`src/rtl/mesh_term_adapter.sv`:
```
// Terminal adapter for one mesh port: inject FIFO towards the mesh, eject FIFO from the mesh,
// destination check on every ejected packet, and saturating traffic/error counters.

module mesh_term_fifo #(
  parameter int W     = 40,
  parameter int DEPTH = 4
) (
  input  logic         clk,
  input  logic         reset,
  input  logic         wr,
  input  logic         rd,
  input  logic [W-1:0] din,
  output logic         full,
  output logic         nonempty,
  output logic [W-1:0] head
);
  localparam int PW = (DEPTH > 1) ? $clog2(DEPTH) : 1;
  localparam int OW = $clog2(DEPTH + 1);

  typedef enum logic [1:0] {EMPTY, PARTIAL, FULL} state_t;

  state_t        state, state_nxt;
  logic [OW-1:0] occ, occ_nxt;
  logic [PW-1:0] wr_ptr, rd_ptr;
  logic [W-1:0]  mem [DEPTH];

  // Pointers wrap explicitly so DEPTH need not be a power of two.
  function automatic logic [PW-1:0] bump(input logic [PW-1:0] p);
    return (p == PW'(DEPTH - 1)) ? '0 : p + PW'(1);
  endfunction

  always_comb begin
    occ_nxt = occ;
    case ({wr, rd})
      2'b10:   occ_nxt = occ + OW'(1);
      2'b01:   occ_nxt = occ - OW'(1);
      default: occ_nxt = occ;
    endcase
    state_nxt = PARTIAL;
    if (occ_nxt == '0)
      state_nxt = EMPTY;
    else if (occ_nxt == OW'(DEPTH))
      state_nxt = FULL;
  end

  always_ff @(posedge clk) begin
    if (!reset) begin
      state  <= EMPTY;
      occ    <= '0;
      wr_ptr <= '0;
      rd_ptr <= '0;
    end else begin
      state <= state_nxt;
      occ   <= occ_nxt;
      if (wr) wr_ptr <= bump(wr_ptr);
      if (rd) rd_ptr <= bump(rd_ptr);
    end
  end

  always_ff @(posedge clk) begin
    if (wr) mem[wr_ptr] <= din;
  end

  assign full     = (state == FULL);
  assign nonempty = (state != EMPTY);
  assign head     = nonempty ? mem[rd_ptr] : '0;
endmodule

module mesh_term_adapter #(
  parameter int         ROWS       = 4,
  parameter int         COLUMS     = 4,
  parameter int         pckg_sz    = 40,
  parameter int         fifo_depth = 4,
  parameter logic [7:0] bdcst      = 8'hFF,
  parameter int         MY_ROW     = 0,
  parameter int         MY_COL     = 1,
  parameter int         CNT_W      = 16
) (
  input  logic               clk,
  input  logic               reset,
  input  logic               in_push,
  input  logic [pckg_sz-1:0] in_data,
  output logic               in_full,
  output logic               pndng_i_in,
  output logic [pckg_sz-1:0] data_out_i_in,
  input  logic               popin,
  input  logic               pndng,
  input  logic [pckg_sz-1:0] data_out,
  output logic               pop,
  input  logic               out_pop,
  output logic               out_valid,
  output logic [pckg_sz-1:0] out_data,
  output logic [CNT_W-1:0]   tx_cnt,
  output logic [CNT_W-1:0]   rx_cnt,
  output logic [CNT_W-1:0]   bcst_cnt,
  output logic [CNT_W-1:0]   err_cnt,
  output logic [CNT_W-1:0]   drop_cnt,
  output logic               misroute
);
  localparam logic [pckg_sz-1:0] KEEP   = {{8{1'b0}}, {(pckg_sz - 8){1'b1}}};
  localparam logic [3:0]         MY_R   = 4'(MY_ROW);
  localparam logic [3:0]         MY_C   = 4'(MY_COL);
  localparam int unsigned        ROWS_U = ROWS;
  localparam int unsigned        COLS_U = COLUMS;

  logic inj_full, inj_ne, inj_wr, inj_rd;
  logic ej_full, ej_ne, ej_rd;

  // A push into a full FIFO is still accepted when the mesh pops the head in the same cycle.
  assign inj_rd = popin & inj_ne;
  assign inj_wr = in_push & (~inj_full | inj_rd);

  mesh_term_fifo #(.W(pckg_sz), .DEPTH(fifo_depth)) u_inj (
    .clk      (clk),
    .reset    (reset),
    .wr       (inj_wr),
    .rd       (inj_rd),
    .din      (in_data & KEEP),
    .full     (inj_full),
    .nonempty (inj_ne),
    .head     (data_out_i_in)
  );

  assign in_full    = inj_full;
  assign pndng_i_in = inj_ne;

  // pop looks only at the registered full state, keeping out_pop off the pop path.
  assign pop   = pndng & ~ej_full;
  assign ej_rd = out_pop & ej_ne;

  mesh_term_fifo #(.W(pckg_sz), .DEPTH(fifo_depth)) u_ej (
    .clk      (clk),
    .reset    (reset),
    .wr       (pop),
    .rd       (ej_rd),
    .din      (data_out),
    .full     (ej_full),
    .nonempty (ej_ne),
    .head     (out_data)
  );

  assign out_valid = ej_ne;

  logic [3:0] dst_r, dst_c;
  logic       in_range, is_me, is_bc;

  assign dst_r    = data_out[pckg_sz-9:pckg_sz-12];
  assign dst_c    = data_out[pckg_sz-13:pckg_sz-16];
  assign in_range = (32'(dst_r) < ROWS_U) && (32'(dst_c) < COLS_U);
  assign is_bc    = ({dst_r, dst_c} == bdcst);
  assign is_me    = in_range && (dst_r == MY_R) && (dst_c == MY_C);

  function automatic logic [CNT_W-1:0] sat_inc(input logic [CNT_W-1:0] c);
    return (c == '1) ? c : c + CNT_W'(1);
  endfunction

  always_ff @(posedge clk) begin
    if (!reset) begin
      tx_cnt   <= '0;
      rx_cnt   <= '0;
      bcst_cnt <= '0;
      err_cnt  <= '0;
      drop_cnt <= '0;
      misroute <= 1'b0;
    end else begin
      if (inj_rd) tx_cnt <= sat_inc(tx_cnt);
      if (in_push && !inj_wr) drop_cnt <= sat_inc(drop_cnt);
      if (pop) begin
        if (is_bc) begin
          rx_cnt   <= sat_inc(rx_cnt);
          bcst_cnt <= sat_inc(bcst_cnt);
        end else if (is_me) begin
          rx_cnt <= sat_inc(rx_cnt);
        end else begin
          err_cnt  <= sat_inc(err_cnt);
          misroute <= 1'b1;
        end
      end
    end
  end
endmodule
```
`config.mk`:
```
export PLATFORM = ihp-sg13g2
export DESIGN_NAME = mesh_term_adapter
export DESIGN_NICKNAME = d
export VERILOG_FILES = /design/src/rtl/mesh_term_adapter.sv
export SDC_FILE = /design/constraint.sdc
export NUM_CORES = 1
export LEC_CHECK = 0
export ABC_CLOCK_PERIOD_IN_PS = 1300
export CAP_MARGIN = 40
export CORE_ASPECT_RATIO = 1.1
export CORE_MARGIN = 18
export CORE_UTILIZATION = 40
export DETAILED_ROUTE_END_ITERATION = 16
export DONT_BUFFER_PORTS = 1
export PLACE_DENSITY = 0.7
export SETUP_SLACK_MARGIN = 0.2
export SLEW_MARGIN = 20
export SYNTH_ARGS = -nofsm -noshare
export SYNTH_HDL_FRONTEND = slang
export SYNTH_SLANG_ARGS = --single-unit
export TNS_END_PERCENT = 100
```
`constraint.sdc`:
```
create_clock -name clk -period 1.3 [get_ports clk]
set_input_delay 0.13 -clock clk [delete_from_list [all_inputs] [get_ports clk]]
set_output_delay 0.13 -clock clk [all_outputs]
set_load 0.05 [all_outputs]
```
[Word-level counts from Yosys, hierarchy flattened]
Memories as Yosys holds them, arrays and structs flattened. A register that Yosys moved wholly into a read port is not among the register bits.
Index checks and enable logic that the tools add are counted.
Cells by class
  add/subtract/negate cells: 13
  magnitude comparators: 2
  eq/ne operators: 19
  mux-type cells: 21
  bitwise logic cells: 14
  reduce and logical (&&, ||, !) cells: 19
Operators with widths (number)
  16-bit by 1-bit adder with 16-bit output (second input constant): 5
  16-bit equality test (second input constant): 5
  40-bit 2-to-1 mux: 2
  16-bit 2-to-1 mux: 3
  2-bit 2-to-1 mux: 10
  2-bit equality test (second input constant): 8
  3-bit one-hot mux with 2 select lines: 2
  1-bit NOT: 9
  2-bit by 1-bit adder with 2-bit output (second input constant): 4
  8-bit equality test (second input constant): 1
  4-bit by 3-bit < comparator with 1-bit output (second input constant): 2
  3-bit by 1-bit adder with 3-bit output (second input constant): 2
  3-bit equality test (second input constant): 2
  3-bit zero test: 2
  2-bit AND reduction: 3
  3-bit AND reduction: 2
  2-bit nonzero test: 3
  3-bit by 1-bit subtractor with 3-bit output (second input constant): 2
  1-bit AND: 4
  2-bit by 1-bit equality test with 1-bit output (second input constant): 2
  4-bit by 1-bit equality test with 1-bit output (second input constant): 1
  1-bit logical AND: 4
  4-bit zero test: 1
  1-bit 2-to-1 mux: 4
  4 further kinds: 5
Storage, ports and cells
  flip-flop bits (word level): 99
  memory bits (writable): 288
  logic and storage cells: 104
  memories: 2
Memories
  u_ej.mem: words 4, bits a word 40, rd ports 1, clocked after Yosys merged registers in 1, wr ports 1, RTL line 25  | logic [W-1:0] mem [DEPTH];
  u_inj.mem: words 4, bits a word 32, rd ports 1, clocked after Yosys merged registers in 1, wr ports 1, RTL line 25

[Depth between registers and ports, before layout]
Gate-level depths: netlist of run 1.
  depth in word-level cells: 8
  mapped depth: 10

[Modules after synthesis]
From an unflattened synthesis of run 1, not the netlist that was laid out.
Unflattened totals
  cells, all modules: 1450
  area total of the unflattened synthesis: 36255.3 µm²
By module, submodules not included
  mesh_term_fifo: instances 2, cells an instance 484, area an instance 14110.6 µm², seq. area each 8377.1 µm²
  mesh_term_adapter: instances 1, cells an instance 482, area an instance 8034.2 µm², seq. area each 3968.1 µm²

[Worst setup path before layout of run 1]
OpenSTA, ideal clock, no wires.
  kind: register to register
  start point: register err_cnt[0]
  end point: register err_cnt[9]
  setup time: 0.122 ns
  data arrival time: 1.454 ns
  path slack: -0.276 ns
  stages on the path, launching flop included: 9
  period minus slack after synthesis: 1.576 ns
  cell sequence: dfrbpq_1 > buf_8 > and3_2 > buf_8 > nand4_1 > buf_4 > nor4_2 > and4_1 > mux2_1
Between the ends
  cells in the longest elaborated chain, start to end: 3
  elaborated cells between the ends (all ways): 4
RTL lines
  start, declared: RTL line 96  | output logic [CNT_W-1:0] err_cnt,
  start signal, assigned: RTL line 175  | err_cnt <= sat_inc(err_cnt);
  parallel branches: the longest is 3 deep, another holds 16-bit by 1-bit adder with 16-bit output
Parallel ways; which one is timed is not known.
A chain may end at the register's enable or synchronous reset.

==> out/metrics.cfg, run 1 <==
[setup_path]
rr_startpoint = err_cnt[2]$_SDFFE_PN0P_
critPathSlowestCell = mux4_1
worst-path-max-fanout = 8
path_buf_inv = 3
cp_top_family = buffers and inverters
crit_chain = buf_16, buf_8, mux4_1, and2_2, buf_8
critPathArrivalTime_ps = 1180
critical_path_class = reg -> out
crit_top_cell = buf_8
worst_ep_required_time_ps = 1170
crit_path_start_kind = register
cp_slowest_stage_delay_ps = 240
worstSetupEndpointType = output port

[run]
maxCapViolCount = 0

[synthesis]
synth_compound_area_share_pct = 2.71
synth_comb_area_leader = multiplexers
synth_xor_xnor_area_share_pct = 1.35
synth_flop_cell = dfrbpq_1
synth_seq_cells = 391
syn-mean-instance-area_um2 = 22.9
yosysWarnings = 1
synth-simple-area-share_pct = 10.8
synthCells = 1501
muxShareOfSynthArea_pct = 23.9
synth_cell_types = 35
yosysSeqAreaShare_pct = 55.8
synth_area_mm2 = 0.0344

[power_and_ir_drop]
power_density_mw_per_mm2 = 832
leakage_uw = 2.83
peakVddDrop_uv = 12000

[cells_and_area]
area_growth_pct = 40.1
final_common_cell = tiehi
final_cell_mix = tiehi, dfrbpq_1, mux2_1
fin_util_pct = 56.4
diodes = 0
fin_cells = 2309
drive_gt1_share_pct = 20.1
nNetsFinal = 2389

[place]
portBuffers = 0
place_congestion = 0.510
dp.final_hpwl_mm = 47.8
place_inst = 2019

[timing]
hold_ws_ps = 43.5
setup_tns_ps = -6.48
drv_fanout = 0
finalHoldViolCount = 0
grt_setup_unrepaired = true
timing.slew.headroom_pct = 84.8
setup_viol = 1
finClkSkew_ps = 10.2
fin_crit_sh_pct = 100
fin_ws_ps = -6.48
finalMaxSlewViolations = 0
max_freq_ghz = 0.765
tightest_slew_ps = 381
min_period_ps = 1310

[die]
dieArea_mm2 = 0.108
die_h_um = 343
core_mm2 = 0.0854
rows = 81
die_x_um = 315
ios = 251
taps = 0
initial_core_util_pct = 40.2

[clock_tree]
clk_path_buf_depth = 3
numCtsBuffers = 58
cts_sinks = 391
cts_tree = done
clock_latency_ps = 290
clkTransAtPathRegs_ps = 30
htree_levels = 3
root_buffer = buf_16

[grt]
antenna_found_initial = 1
grt_max_degree = 20
grt_overflow = 0
grt_pass1_wl_mm = 102
first_global_vias = 13800
grtUsageTotal_pct = 8.05

[min_path]
hold_start = reset
min_path_type = in -> reg

[drt]
first_pass_iters = 5
detail-route-antenna-nets = 0
wl_per_cell_um = 29.8
first_iter_violations = 527
vias_per_cell = 5.69
vias = 13100
drc = 0
wl_mm = 68.7

[outcome]
status = finished with violations
violations = negative setup slack

-- path summary, 6_finish.rpt --
path	endpoint	slack (ps)	cells past startpoint
max	out_data[30]	-6	5
min	rx_cnt[10]$_SDFFE_PN0P_	40	2
max reg2reg	err_cnt[4]$_SDFFE_PN0P_	0	10
min reg2reg	u_ej.mem[2][31]$_DFFE_PP_	290	2
-- worst reg2reg max path: stages, from the launching register on --
cell	delay, ps
dfrbpq_2	180
and3_2	140
nand4_1	170
buf_1	110
buf_1	70
buf_1	60
buf_2	80
o21ai_1	90
buf_2	120
nor3_2	40
mux2_1	130
-- flip-flops by register name, indices dropped and copies added (netlist names), 3 cells and up, named ones only --
name	count
u_ej.mem	160
u_ej.occ	3
u_inj.occ	3
err_cnt	16
tx_cnt	16
drop_cnt	16
bcst_cnt	16
u_inj.mem	128
rx_cnt	16
-- metal layers --
layer   track usage (%)  wire length (µm)  vias up
Metal5                0                 7        -
Metal4            0.145               970        2
Metal3             12.4             29200      159
Metal2             20.4             38600     6086
Metal1                -                 -     6896
-- cells by family after synthesis --
group / after synthesis
AO/OA/AOI/OAI: 96
XOR/XNOR: 32
other: 2
multiplexers: 374
AND/OR/NAND/NOR: 388
flip-flops: 391
buffers and inverters: 218
-- power breakdown --
part	switching, µW	internal (µW)	total, µW
sequential	1130	20500	21600
combinational	2860	4650	7520
clock	3650	7260	10900
-- cell usage after synthesis (2+ instances only) --
| cell type | number | area (µm²) |
|---|---|---|
| a21o_1 | 8 | 102 |
| a21oi_1 | 38 | 345 |
| a221oi_1 | 4 | 58.1 |
| a22oi_1 | 5 | 54.2 |
| and2_1 | 104 | 943 |
| and3_1 | 12 | 152 |
| and4_1 | 17 | 247 |
| buf_1 | 112 | 813 |
| buf_2 | 38 | 345 |
| buf_4 | 21 | 305 |
| buf_8 | 8 | 189 |
| dfrbpq_1 | 391 | 19200 |
| inv_1 | 39 | 212 |
| mux2_1 | 302 | 5480 |
| mux4_1 | 72 | 2740 |
| nand2_1 | 32 | 232 |
| nand2b_1 | 12 | 109 |
| nand3_1 | 38 | 345 |
| nand3b_1 | 4 | 50.8 |
| nand4_1 | 30 | 327 |
| nor2_1 | 69 | 501 |
| nor2b_1 | 8 | 72.6 |
| nor3_1 | 27 | 245 |
| nor3_2 | 2 | 32.7 |
| nor4_1 | 6 | 65.3 |
| nor4_2 | 6 | 131 |
| o21ai_1 | 41 | 372 |
| or2_1 | 5 | 45.4 |
| or3_1 | 13 | 165 |
| or4_1 | 2 | 29.0 |
| xnor2_1 | 17 | 247 |
| xor2_1 | 15 | 218 |
-- layout make-up --
type | count | area (µm²)
fillers | 4040 | 37300
flip-flops and latches | 391 | 19300
multi-input cells | 890 | 13700
repair buffers | 524 | 9100
clock buffers | 65 | 2950
tie cells | 399 | 2900
inverters | 39 | 261
clock inverters | 1 | 5.44
-- per-stage QoR --
step	area (µm²)	total power, µW	setup WS, ps
6_report	48100	40000	-6.48
3_3_place_gp	39700	27600	-7.06
5_1_grt	48100	41300	-114
3_5_place_dp	39700	27900	-24.3
4_1_cts	47200	39900	-60.5
2_1_floorplan	38100	25800	-113
-- what timing repair did --
item                                   in CTS  in global routing
resized for setup                         265                 80
pin swaps                                  86                 61
setup buffers                              96                 47
setup endpoints to repair                 422                456
hold buffers                               77                  1
endpoints found under the hold margin     308                  7
No activity file was read; power rests on OpenSTA's default activity.
==> run 2, diff against run 1 <==
- ABC_CLOCK_PERIOD_IN_PS: 1300 -> default
- CTS_BUF_LIST: default -> sg13g2_buf_2 sg13g2_buf_4 sg13g2_buf_8
==> run 2 against run 1 <==
Effect of this change:
- the flow still finishes with violations (negative setup slack)
- critical path depth is the same
- worst hold slack is essentially flat
- cell count shrank 0.69%
- core utilization shrank 2.0 points
- largest cell class unchanged
- highest routed layer unchanged
==> out/metrics.cfg, run 2 (synthesized netlist as in run 1, its figures left out) <==
[outcome]
status = finished with violations
violations = negative setup slack

[die]
die_h_um = 343  ; unchanged
core_mm2 = 0.0854  ; unchanged
dieArea_mm2 = 0.108  ; unchanged
die_x_um = 315  ; unchanged
initial_core_util_pct = 40.2  ; unchanged
rows = 81  ; unchanged
taps = 0  ; unchanged
ios = 251  ; unchanged

[min_path]
worstHoldPathCells = 4  ; +2
min_path_type = in -> reg

[drt]
vias_per_cell = 5.62  ; -1.3%
detail-route-antenna-nets = 0  ; unchanged
wl_mm = 67.3  ; -2.0%
first_iter_violations = 490  ; -7.0%
vias = 12900  ; -2.0%
drc = 0  ; unchanged
first_pass_iters = 4  ; -1
wl_per_cell_um = 29.4  ; -1.3%

[cells_and_area]
diodes = 0  ; unchanged
n_fill_cell = 4210  ; +4.2%
area_growth_pct = 35.0
final_common_cell = tiehi
nNetsFinal = 2373  ; -0.67%
final_cell_mix = tiehi, dfrbpq_1, mux2_1
reg.largest.list = u_ej.mem x160, u_inj.mem x128
largest_register_ffs = 160  ; unchanged
top_register = u_ej.mem
post-route-cell-area_mm2 = 0.0464  ; -3.6%
drive_gt1_share_pct = 19.7  ; -0.34 points

[clock_tree]
cts_sinks = 391  ; unchanged
clk_path_buf_depth = 3  ; unchanged
htree_levels = 3  ; unchanged
cts_tree = done
root_buffer = buf_8
numCtsBuffers = 58  ; unchanged
clkTransAtPathRegs_ps = 30  ; about the same
clock_latency_ps = 330  ; +40 ps

[timing]
finClkSkew_ps = 13.4  ; +3.20 ps
drv_fanout = 0  ; unchanged
grt_setup_unrepaired = true
finalMaxSlewViolations = 0  ; unchanged
fin_crit_sh_pct = 103  ; +2.7 points
timing.slew.headroom_pct = 84.8  ; about the same
fin_ws_ps = -41.8  ; -35.4 ps
min_period_ps = 1340  ; +35.4 ps
setup_viol = 25  ; +24
max_freq_ghz = 0.745  ; -2.6%
finalHoldViolCount = 0  ; unchanged
tightest_slew_ps = 381  ; +0.526 ps

[run]
maxCapViolCount = 0  ; unchanged

[setup_path]
rr_worst_depth = 11  ; +1
crit_top_cell = buf_8
cp_top_family = buffers and inverters
critPathArrivalTime_ps = 1210  ; +30 ps
worst-path-max-fanout = 8  ; unchanged
critPathSlowestCell = mux4_1
cp_slowest_stage_delay_ps = 240  ; about the same
worst_ep_required_time_ps = 1170  ; about the same
crit_chain = buf_16, buf_8, mux4_1, and2_1, buf_8
critical_path_class = reg -> out
worstSetupEndpointType = output port
path_buf_inv = 3  ; unchanged
path_depth = 5  ; unchanged
crit_path_start_kind = register

[grt]
antenna_found_initial = 0  ; -1
grt_pass1_wl_mm = 101  ; -0.92%
first_global_vias = 13700  ; -0.66%
grt_overflow = 0  ; unchanged
grt_max_degree = 35  ; +75%
grtUsageTotal_pct = 7.98  ; -0.076 points

[place]
dp.final_hpwl_mm = 47.8  ; unchanged
dpl_cell_area_mm2 = 0.0397  ; unchanged
portBuffers = 0  ; unchanged
place_congestion = 0.510  ; unchanged

[power_and_ir_drop]
peakVddDrop_uv = 10200  ; -15%
leakage_uw = 2.88  ; +1.7%
power.total_uw = 35600  ; -11%
power_density_mw_per_mm2 = 767  ; -7.8%

## run 2: changes by cell type in the layout (fill, tap and decap cells not counted), sizes merged
| cell | delta |
|---|---|
| buf | -16 |
## run 2: cell type report
cell class	instances	area (µm²)	share of cell area, %
clock buffer	65	1530	3.30
clock inverter	1	5.44	0.0117
tie	399	2900	6.24
sequential	391	19300	41.5
multi-input combinational	890	13700	29.5
inverter	39	269	0.579
timing repair buffer	508	8760	18.9
## run 2: report_power, final
group | internal, µW | switching [µW]
sequential | 20500 | 1110
combinational | 4510 | 2820
clock | 3680 | 3020
total | 28600 | 6950
## run 2: layer usage
metal | GRT usage (%) | wire (µm) | vias up
Metal1 | - | - | 6873
Metal2 | 20.2 | 37600 | 5830
Metal3 | 12.3 | 28500 | 170
Metal4 | 0.110 | 1140 | 4
Metal5 | 0 | 8 | -
## run 2: stage by stage
stage | cells | hold slack (ps) | setup TNS, ps | setup WS (ps) | utilization, %
floorplan | 1898 | 259 | -257 | -113 | -
global placement | 2019 | 233 | -40.8 | -7.06 | 46.4
detailed placement | 2019 | 258 | -106 | -24.3 | 46.4
CTS | 2265 | 4.12 | -3840 | -100 | 53.6
global route | 2293 | 5.31 | -9160 | -156 | 54.3
finish | 2293 | 43.4 | -452 | -41.8 | 54.3
## run 2: final timing paths
kind              slack (ps)                       from                   endpoint
setup / recovery         -40                   register               out_data[33]
hold / removal            40                      popin    u_inj.occ[0]$_SDFF_PN0_
setup reg to reg         -40    err_cnt[0]$_SDFFE_PN0P_    err_cnt[4]$_SDFFE_PN0P_
hold reg to reg          290  u_ej.mem[2][31]$_DFFE_PP_  u_ej.mem[2][31]$_DFFE_PP_
## run 2: worst register-to-register path, stage by stage, from the launching register on
cell and delay [ps]:
dfrbpq_2 180, and3_2 140, nand4_1 120, buf_1 100, buf_1 70, buf_1 70
buf_2 80, buf_8 70, o21ai_1 90, buf_2 120, nor3_2 40, mux2_1 130
## run 2: repair_timing
action | CTS | global route
hold endpoints to repair | 326 | 0
gates cloned | 0 | 0
pin swaps | 93 | 29
hold buffers | 78 | 0
setup buffers | 102 | 22
setup endpoints to repair | 423 | 460
resized for setup | 272 | 50
==> run 3, diff against run 2 <==
--- a/config.mk
+++ b/config.mk
@@ -14,2 +14,3 @@
 export DONT_BUFFER_PORTS = 1
+export GPL_TIMING_DRIVEN = 0
 export PLACE_DENSITY = 0.7
==> constraint.sdc (replaced) <==
create_clock -name clk -period 1.3 [get_ports clk]
set_input_delay 0.065 -clock clk [delete_from_list [all_inputs] [get_ports clk]]
set_output_delay 0.065 -clock clk [all_outputs]
set_load 0.05 [all_outputs]
==> run 3 against run 2 <==
Effect of this change:
- the flow still finishes with violations (negative setup slack)
- register-to-register slack lost 170 ps
- first-iteration DRC count grew 26%
- cell count shrank 0.31%
- count of clock-buffer cells in the layout is the same
- largest power group unchanged
- fmax shrank 11%
- clock skew grew 2.2 ps
- clock power grew 3%
- sequential cell count is the same
- core utilization grew 1.5 points
- combinational power grew 2%
- total power grew 0.76%
- sequential power is essentially flat
==> out/metrics.cfg, run 3 (synthesized netlist as in run 1, its figures left out) <==
[cells_and_area]
nNetsFinal = 2365  ; -0.34%
diodes = 0  ; unchanged
n_fill_cell = 4148  ; -1.5%
multi_input_area_mm2 = 0.0137  ; +0.46%
final_cell_mix = tiehi, dfrbpq_1, mux2_1
seq_area_mm2 = 0.0193  ; +0.13%
final_common_cell = tiehi
largest_register_ffs = 160  ; unchanged
top_register = u_ej.mem
reg.largest.list = u_ej.mem x160, u_inj.mem x128
drive_gt1_share_pct = 23.2  ; +3.5 points
fin_cells = 2286  ; -0.31%
area_growth_pct = 38.7

[drt]
wl_metal3_mm = 31.2  ; +9.4%
drc = 0  ; unchanged
vias = 13200  ; +2.8%
detail-route-antenna-nets = 0  ; unchanged
wl_mm = 75.5  ; +12%
wl_per_cell_um = 33.0  ; +12%
first_pass_iters = 4  ; unchanged
first_iter_violations = 616  ; +26%
vias_per_cell = 5.79  ; +3.1%
wl_metal4_mm = 1.50  ; +31%
wl_metal2_mm = 42.7  ; +14%

[min_path]
min_path_type = in -> reg

[die]
initial_core_util_pct = 40.2  ; unchanged
ios = 251  ; unchanged
rows = 81  ; unchanged
core_mm2 = 0.0854  ; unchanged
dieArea_mm2 = 0.108  ; unchanged
die_x_um = 315  ; unchanged
die_h_um = 343  ; unchanged
taps = 0  ; unchanged

[timing]
tightest_slew_ps = 315  ; -66.3 ps
drv_fanout = 0  ; unchanged
max_freq_ghz = 0.662  ; -11%
setup_tns_ps = -7190  ; -6740 ps
fin_ws_ps = -211  ; -169 ps
setup_viol = 175  ; +600%
grt_setup_unrepaired = true
finClkSkew_ps = 15.6  ; +2.24 ps
fin_crit_sh_pct = 116  ; +13 points
timing.slew.headroom_pct = 87.4  ; +2.6 points
min_period_ps = 1510  ; +169 ps
finalMaxSlewViolations = 0  ; unchanged
finalHoldViolCount = 0  ; unchanged

[place]
place_congestion = 0.504  ; -1.2%
dp.final_hpwl_mm = 53.2  ; +11%
place_inst = 1967  ; -2.6%
portBuffers = 0  ; unchanged

[clock_tree]
clk_path_buf_depth = 3  ; unchanged
numCtsBuffers = 59  ; +1.7%
clkTransAtPathRegs_ps = 30  ; about the same
clock_latency_ps = 330  ; about the same
root_buffer = buf_8
cts_tree = done
htree_levels = 3  ; unchanged
cts_sinks = 391  ; unchanged

[setup_path]
cp_slowest_stage_delay_ps = 280  ; +40 ps
critical_path_class = reg -> reg
critPathArrivalTime_ps = 1710  ; +500 ps
worst_ep_required_time_ps = 1500  ; +330 ps
worstSetupEndpointType = register
worst-path-max-fanout = 5  ; -3
critPathSlowestCell = dfrbpq_2
crit_path_start_kind = register
crit_chain = buf_8, nand3_1, nor4_2, buf_1, buf_1, buf_1, buf_1, buf_2, nor4_2, buf_2, buf_1, xnor2_1, nor2_1
crit_top_cell = buf_1

[grt]
grt_max_degree = 11  ; -69%
first_global_vias = 13800  ; +0.65%
antenna_found_initial = 0  ; unchanged
grtUsageTotal_pct = 8.78  ; +0.80 points
grt_pass1_wl_mm = 109  ; +8.0%
grt_overflow = 0  ; unchanged

[power_and_ir_drop]
p_seq_share_pct = 60.1  ; -0.5 points
power.switching_uw = 7270  ; +4.6%
p_sw_share_pct = 20.3  ; +0.74 points
clock_power_share_pct = 19.1  ; +0.3 points
p_int_uw = 28600  ; -0.17%
power_density_mw_per_mm2 = 753  ; -1.9%
pwr-share-comb_pct = 20.7  ; about the same
peakVddDrop_uv = 20300  ; +99%
power.total_uw = 35900  ; +0.76%
leakage_uw = 2.83  ; -1.6%

[outcome]
violations = negative setup slack
status = finished with violations

[run]
maxCapViolCount = 0  ; unchanged

## run 3: per-stage QoR
| stage | utilization, % | hold slack, ps | area [µm²] | setup slack, ps |
|---|---|---|---|---|
| finish | 55.8 | 83.1 | 47700 | -211 |
| global route | 55.8 | 76.7 | 47700 | -267 |
| CTS | 53.6 | 1.73 | 45800 | -188 |
| detailed placement | 45.2 | 197 | 38600 | -468 |
| global placement | 44.6 | 197 | 38100 | -238 |
| floorplan | - | 194 | 38100 | -113 |
## run 3: worst paths after layout
kind | from | depth (start not counted) | slack (ps) | end
worst min register to register | u_ej.mem[3][31]$_DFFE_PP_ | 2 | 290 | u_ej.mem[3][31]$_DFFE_PP_
worst min-delay path | in_push | 5 | 80 | u_inj.occ[0]$_SDFF_PN0_
worst max register to register | rx_cnt[8]$_SDFFE_PN0P_ | 13 | -210 | rx_cnt[8]$_SDFFE_PN0P_
worst max-delay path | rx_cnt[8]$_SDFFE_PN0P_ | 13 | -210 | rx_cnt[8]$_SDFFE_PN0P_
## run 3: timing repair
action                                 CTS  global route
gates resized for setup                455           110
setup buffers                          115            59
gates cloned                             0             0
pin swaps                               69            64
setup endpoints to repair              449           459
endpoints found under the hold margin  284             0
hold buffers                            75             0
## run 3: power groups by stage
stage / clock [µW] / combinational [µW] / sequential [µW]
6_report: 6870 / 7440 / 21600
5_1_grt: 7390 / 7860 / 21800
4_1_cts: 6920 / 6830 / 21500
3_5_place_dp: 0 / 5390 / 21700
3_3_place_gp: 0 / 5160 / 21600
2_1_floorplan: 0 / 4520 / 21300
## run 3: final cells by class
class	instances	share of cell area (%)
flip-flops and latches	391	40.5
multi-input cells	890	28.8
repair buffers	320	13.1
plain buffers	179	7.65
tie cells	399	6.08
clock buffers	65	3.22
inverters	39	0.579
clock inverters	3	0.0647
## run 3: critical path: cells and delay by family (launching register included)
family | cells | cell delay [ps]
XOR/XNOR | 1 | 90
buffers and inverters | 8 | 660
flip-flops | 1 | 280
AND/OR/NAND/NOR | 4 | 350
## run 3: routing by layer
| metal | vias up | share of wire (%) | global-route usage [%] |
|---|---|---|---|
| Metal3 | 205 | 41 | 13.5 |
| Metal5 | - | 0.0013 | 0 |
| Metal1 | 6840 | - | - |
| Metal2 | 6187 | 57 | 22.4 |
| Metal4 | 2 | 2.0 | 0.153 |
